File: config.mk
export PLATFORM = ihp-sg13g2
export DESIGN_NAME = stack
export DESIGN_NICKNAME = d
export VERILOG_FILES = /design/src/rtl/stack.sv
export SDC_FILE = /design/constraint.sdc
export NUM_CORES = 2
export LEC_CHECK = 0
export BUFFER_PORTS_ARGS = -buffer_cell sg13g2_buf_2
export CORE_AREA = 17 17 375 467
export CTS_BUF_LIST = sg13g2_buf_2
export DETAILED_ROUTE_END_ITERATION = 16
export DIE_AREA = 0 0 392 484
export PLACE_DENSITY = 0.91
export SYNTH_ARGS = -nofsm -noshare
export SYNTH_HDL_FRONTEND = slang
export SYNTH_SLANG_ARGS = --single-unit
File: constraint.sdc
create_clock -name clock -period 4.3 [get_ports clock]
set_input_delay 0.645 -clock clock [delete_from_list [all_inputs] [get_ports clock]]
set_output_delay 0.645 -clock clock [all_outputs]
set_load 0.01 [all_outputs]
File: src/rtl/stack.sv
// stack -- register-based LIFO stack whose push duplicates the top entry.
//
// Entry 0 is the top. A push copies every entry one place deeper and keeps
// entry 0, so the top is duplicated. A pop moves every entry one place
// shallower and fills the bottom entry with 0. A write replaces entry 0
// only. Entries at or beyond count always hold 0, so top and next read 0
// whenever they are not backed by valid data.
//
// Parameters
//   WIDTH   data word width in bits
//   DEPTH   number of entries (at most 63, count is 6 bits)
// Ports
//   clock    rising-edge clock
//   reset_n  asynchronous active-low reset: clears entries, count, error
//   push     duplicate the top entry
//   pop      discard the top entry
//   write    overwrite the top entry with value
//   value    data for write
//   top      entry 0 (combinational)
//   next     entry 1 (combinational)
//   count    number of valid entries, 0..DEPTH
//   error    high for one cycle after an illegal operation
module stack #(
  parameter int WIDTH = 32,
  parameter int DEPTH = 32
) (
  input  logic             clock,
  input  logic             reset_n,
  input  logic             push,
  input  logic             pop,
  input  logic             write,
  input  logic [WIDTH-1:0] value,
  output logic [WIDTH-1:0] top,
  output logic [WIDTH-1:0] next,
  output logic [5:0]       count,
  output logic             error
);

  localparam logic [5:0] FULL = 6'(DEPTH);

  logic [WIDTH-1:0] ent_p0 [DEPTH];
  logic [5:0]       count_p0;
  logic             error_p0;

  logic multi;
  logic empty;
  logic full;
  logic do_write;
  logic do_push;
  logic do_pop;
  logic illegal;

  // Operation decode: any two requests together are rejected outright, and
  // a lone push/pop that would overflow/underflow is rejected as well.
  always_comb begin
    multi    = (push & pop) | (push & write) | (pop & write);
    empty    = (count_p0 == 6'd0);
    full     = (count_p0 == FULL);
    do_write = write & ~multi;
    do_push  = push  & ~multi & ~full;
    do_pop   = pop   & ~multi & ~empty;
    illegal  = multi | (push & ~multi & full) | (pop & ~multi & empty);
  end

  // State register stage: entries, count and the registered error flag.
  always_ff @(posedge clock or negedge reset_n) begin
    if (!reset_n) begin
      for (int i = 0; i < DEPTH; i++) begin
        ent_p0[i] <= '0;
      end
      count_p0 <= 6'd0;
      error_p0 <= 1'b0;
    end else begin
      error_p0 <= illegal;
      if (do_write) begin
        ent_p0[0] <= value;
        if (empty) begin
          count_p0 <= 6'd1;
        end
      end else if (do_push) begin
        // entry 0 is left alone, which is what duplicates the top
        for (int i = 1; i < DEPTH; i++) begin
          ent_p0[i] <= ent_p0[i-1];
        end
        count_p0 <= count_p0 + 6'd1;
      end else if (do_pop) begin
        for (int i = 0; i < DEPTH - 1; i++) begin
          ent_p0[i] <= ent_p0[i+1];
        end
        ent_p0[DEPTH-1] <= '0;
        count_p0 <= count_p0 - 6'd1;
      end
    end
  end

  // Output stage: read ports come straight off the entry registers.
  assign top   = ent_p0[0];
  assign count = count_p0;
  assign error = error_p0;

  generate
    if (DEPTH > 1) begin : g_next
      assign next = ent_p0[1];
    end else begin : g_next_none
      assign next = '0;
    end
  endgenerate

endmodule

# [Yosys cells after proc, flatten, opt, wreduce, memory -nomap -nowiden]
# Cells that the tools add are included.
[totals] regBits=1031 word_cells=72
[classes] n_addsub=2 n_eq_ne=3 mux=8 n_bitwise=18 reduce_logical=7
[ops] op="$mux W1024" n=1
[ops] op="$mux W992" n=1
[ops] op="$mux W32" n=2
[ops] op="$mux W6" n=4
[ops] op="$and A1 B1 Y1" n=10
[ops] op="$add A6 B1 Y6 const B" n=1
[ops] op="$eq A6 B6 Y1 const B" n=1
[ops] op="$logic_not A6 Y1" n=1
[ops] op="$reduce_and A2 Y1" n=3
[ops] op="$sub A6 B1 Y6 const B" n=1
[ops] op="$ne A2 B2 Y1 const B" n=2
[ops] op="$not A1 Y1" n=4
[ops] op="$or A1 B1 Y1" n=4
[ops] op="$reduce_bool A2 Y1" n=2
[ops] op="$reduce_bool A3 Y1" n=1

# [Longest topological paths before layout]
[logic_depth] depth_word=9 ltp_mapped=12

# [Least setup slack after synthesis]
# No wires, ideal clock.
[synth_path] kind="in2reg" start="in push" end="reg ent_p0[271] (netlist bit)" setup_time_ps=122 arrival_time_ps=1680 t_required_ps=4178 path_slack_ps=2499 stages=10 path_buffers=5 cell_sequence="buf_2 > nand2b_1 > nor2_2 > and2_2 > buf_16 > buf_16 > buf_16 > buf_16 > mux2_1 > mux2_1"
[synth_via] elab_chain_cells=8
[synth_lines] element="start, declared" line="29" source="input logic push,"
[synth_lines] element="$and A1 B1 Y1" line="56" source="multi = (push & pop) | (push & write) | (pop & write);"
[synth_lines] element="$or A1 B1 Y1 (2 in a row)" line="56"
[synth_lines] element="$not A1 Y1" line="59, 60, 61"
[synth_lines] element="$and A1 B1 Y1 (on tied branches) (2 in a row)" line="60, 61"
[synth_lines] element="$reduce_bool A2 Y1 (no line)"
[synth_lines] element="$reduce_and A2 Y1 (no line)"
[synth_lines] element="end signal, assigned by index" line="83" source="ent_p0[i] <= ent_p0[i-1];"
[synth_lines] element="end signal, assigned by index" line="88" source="ent_p0[i] <= ent_p0[i+1];"
[synth_lines] element="end, declared" line="41" source="logic [WIDTH-1:0] ent_p0 [DEPTH];"
# Several ways; a longest one is shown, not always the timed one.
# A chain may end at the register's enable or synchronous reset.

# [Final worst setup path]
[layout_path] start="reg count_p0[2] (netlist: count[2])" end="reg ent_p0[270] (netlist bit)"
[layout_via] elab_chain_cells=5
[layout_lines] element="start, declared" line="42" source="logic [5:0] count_p0;"
[layout_lines] element="start signal, assigned" line="85" source="count_p0 <= count_p0 + 6'd1;"
[layout_lines] element="start signal, assigned" line="91" source="count_p0 <= count_p0 - 6'd1;"
[layout_lines] element="$eq A6 B6 Y1 or $logic_not A6 Y1 (tied branches)" line="58, 57"
[layout_lines] element="$not A1 Y1 (on tied branches)" line="60, 61"
[layout_lines] element="$and A1 B1 Y1 (on tied branches)" line="60, 61"
[layout_lines] element="$reduce_bool A2 Y1 (no line)"
[layout_lines] element="$reduce_and A2 Y1 (no line)"
# Several ways; a longest one is shown, not always the timed one.

==> impl_results.md <==
* Initial antenna violation count at 1
* Largest net degree at the start of global routing at 17
* Top-area cell type share of the netlist area at 0.5312
* Peak supply drop at 3.224 mV
* Synthesized area at ~0.095 mm2
* CP cell instances: nor4_1, nand3b_1, nand2_1, buf_1, buf_1, buf_1, buf_1, buf_1, mux2_1
* Layout Nets at ~4,200
* Clock Path Buffers at 4
* Routed via count at approximately 28,000
* Routed WL at between 100,000 and 150,000 um
* Tap Count at 0
* DRT antenna net count at 0
* Critical Path AT at 3370 ps
* Max Freq at 0.3615 GHz
* Failing checks: fanout limit
* Slowest CP cell: nand2_1
* Crit Path Category: reg -> reg
* RSZ-0062 raised after global routing: no
* Main synth FF type: dfrbpq_1
* Crit-path max FO at 8
* Crit path buffers/inverters at 5
* Drt pass-1 iters at 5
* CP startpoint kind: flip-flop
* Avg WL per Cell at roughly 29 um
* Row Count at 118
* Dpl hpwl at 85,910 um
* Slew HR at 0.7822
* CP peak stage delay at 350 ps
* Die W at 392 um
* P_leak at 4636 nW
* Clock transition at path regs at about 60 ps
* Warnings from Yosys at 1
* Fin crit period at roughly 2800 ps
* Syn nets at between 3,000 and 4,000
* Fraction of layout cells with a size suffix above 1 at 0.09586
* Yosys top cell by area: dfrbpq_1
* Total die area at 0.1897 mm2
* Synth top area cells: dfrbpq_1, mux2_1, buf_16
* Crit-path most repeated cell: buf_1
* Worst hold path class: in -> async
* Crit path max-delay family: buffers and inverters
* IO Port Bufs at 107
* Area grow syn2layout at 0.7594%
* Initial core utilization at 0.5962
* Worst skew pair latency at ~750 ps
* Drt via density at between 6 and 7
* Distinct cells, synth at 29
* Total CTS buffers at 271
* Post-Synthesis Cells at 3,525
* GR Util All Layers at 0.08205
* Crit path capture type: flip-flop
* Pins Over Slew Limit at 0
* Drt initial violations at 1,347
* Fillers at 7,242
* CTS tree: built
* Design area at 0.09581 mm2
* Status: finished with violations
* Leading cell type in the layout, fill and taps excluded: mux2_1
* # H-tree levels at 5
* Final hold violations at 0
* PwrDens at between 200 and 250 mW/mm2
* Hold slack at approximately 180 ps
* Most frequent cells in the layout: mux2_1, dfrbpq_1, buf_1, buf_2, inv_1
* Mapped Avg Cell Area at 26.98 um2
* First-pass GRT wire length at 200,900 um
* I/O Pins at 108
* Area after DPL at 0.09220 mm2
* CP Data Required Time at 4900 ps
* Seq cells post-synth at roughly 1,000
* CP Depth at 9
* Core area at 0.1595 mm2
* Clock Skew at approximately 43 ps
* Number of max-cap violations at 0
* Die Y at slightly below 500 um
* CTS Sinks at 1,031
* Register area share after synthesis at 0.5312
* Final setup fails at 0
* CTS root buf: buf_2
* Max-fanout violation count at 1
* Routability cong. at 0.5235
* Grt ovf at 0
* Vias in the first global route at around 31,000
* DRC violations left at 0
* Reg2reg path depth at 9
* Setup TNS at 0 ps
* Slew @ Worst Pin at 546.0 ps
* Period utilization at 0.6433
-- kinds of logic (layout without fill, tap and decap cells) --
kind of cell	Yosys count	count (layout)	synth area share
AO/OA/AOI/OAI	107	107	0.01094
XOR/XNOR	3	3	0.0004580
buffers and inverters	389	1089	0.08419
flip-flops	1031	1031	0.5312
multiplexers	1922	1922	0.3667
other	0	1	0
AND/OR/NAND/NOR	73	73	0.006507
-- power by group --
part	internal [mW]	switching, mW
Combinational	1.25	0.796
Clock	1.32	2.24
Sequential	14.1	0.549
Total	16.7	3.59
-- path summary, 6_finish.rpt --
| kind | start | endpoint | slack, ps |
|---|---|---|---|
| max | count[2]$_DFFE_PN0P_ | ent_p0[270]$_DFFE_PN0P_ | 1530 |
| min | reset_n | ent_p0[582]$_DFFE_PN0P_ | 180 |
| max reg2reg | count[2]$_DFFE_PN0P_ | ent_p0[270]$_DFFE_PN0P_ | 1530 |
| min reg2reg | ent_p0[8]$_DFFE_PN0P_ | ent_p0[8]$_DFFE_PN0P_ | 290 |
| max in group asynchronous | reset_n | ent_p0[266]$_DFFE_PN0P_ | 2770 |
| min in group clock | pop | count[2]$_DFFE_PN0P_ | 220 |
-- cell usage after synthesis, types with 2 or more instances --
cell	count
mux2_1	1922
dfrbpq_1	1031
buf_8	139
buf_1	76
buf_16	75
inv_1	66
o21ai_1	66
nand2_1	36
a22oi_1	35
buf_4	21
buf_2	12
nor2_1	7
nor3_1	7
a21oi_1	4
and2_1	4
nand2b_1	4
a21o_1	2
nand3_1	2
nand3b_1	2
nor2b_1	2
nor4_1	2
or4_1	2
xor2_1	2
-- timing repair --
item                                   CTS  global route
endpoints found under the hold margin   18            16
setup buffers                            0             0
gates resized for setup                  0             0
hold buffers                            18            18
-- metrics by stage --
stage                 util  cells  total power, mW  setup WS [ps]
floorplan                -   3525            16.47           2499
CTS                 0.5988   4207            20.27           1502
global placement    0.5780   3820            16.82           1591
finish              0.6007   4226            20.29           1534
global route        0.6007   4226            20.93           1236
detailed placement  0.5780   3820            16.90           1559
-- layout make-up --
class / count / area, um2 / area share
Sequential cell: 1031 / 50510 / 0.5272
Multi-Input combinational cell: 2105 / 36580 / 0.3818
Timing Repair Buffer: 654 / 5342 / 0.05575
Clock buffer: 273 / 2477 / 0.02585
Clock inverter: 96 / 544.3 / 0.005681
Inverter: 66 / 359.3 / 0.003750
Antenna cell: 1 / 5.443 / 0.00005681
-- worst register-to-register path, delay by kind of cell (launching register included) --
kind | cells | stage delay, ps
buffers and inverters | 5 | 1240
DFF | 1 | 260
muxes | 1 | 210
and+or+nand+nor | 3 | 900
-- state kept, by name (all words and copies together), names as in the netlist --
name    flops
count       6
ent_p0    960
error       1
next       32
top        32
-- metal layers --
metal / global-route usage / routed length, um
Metal4: 0.0005915 / 2090
Metal2: 0.2115 / 69780
Metal5: 0 / 51
Metal3: 0.1243 / 51340
(Power assumes the default switching activity.)
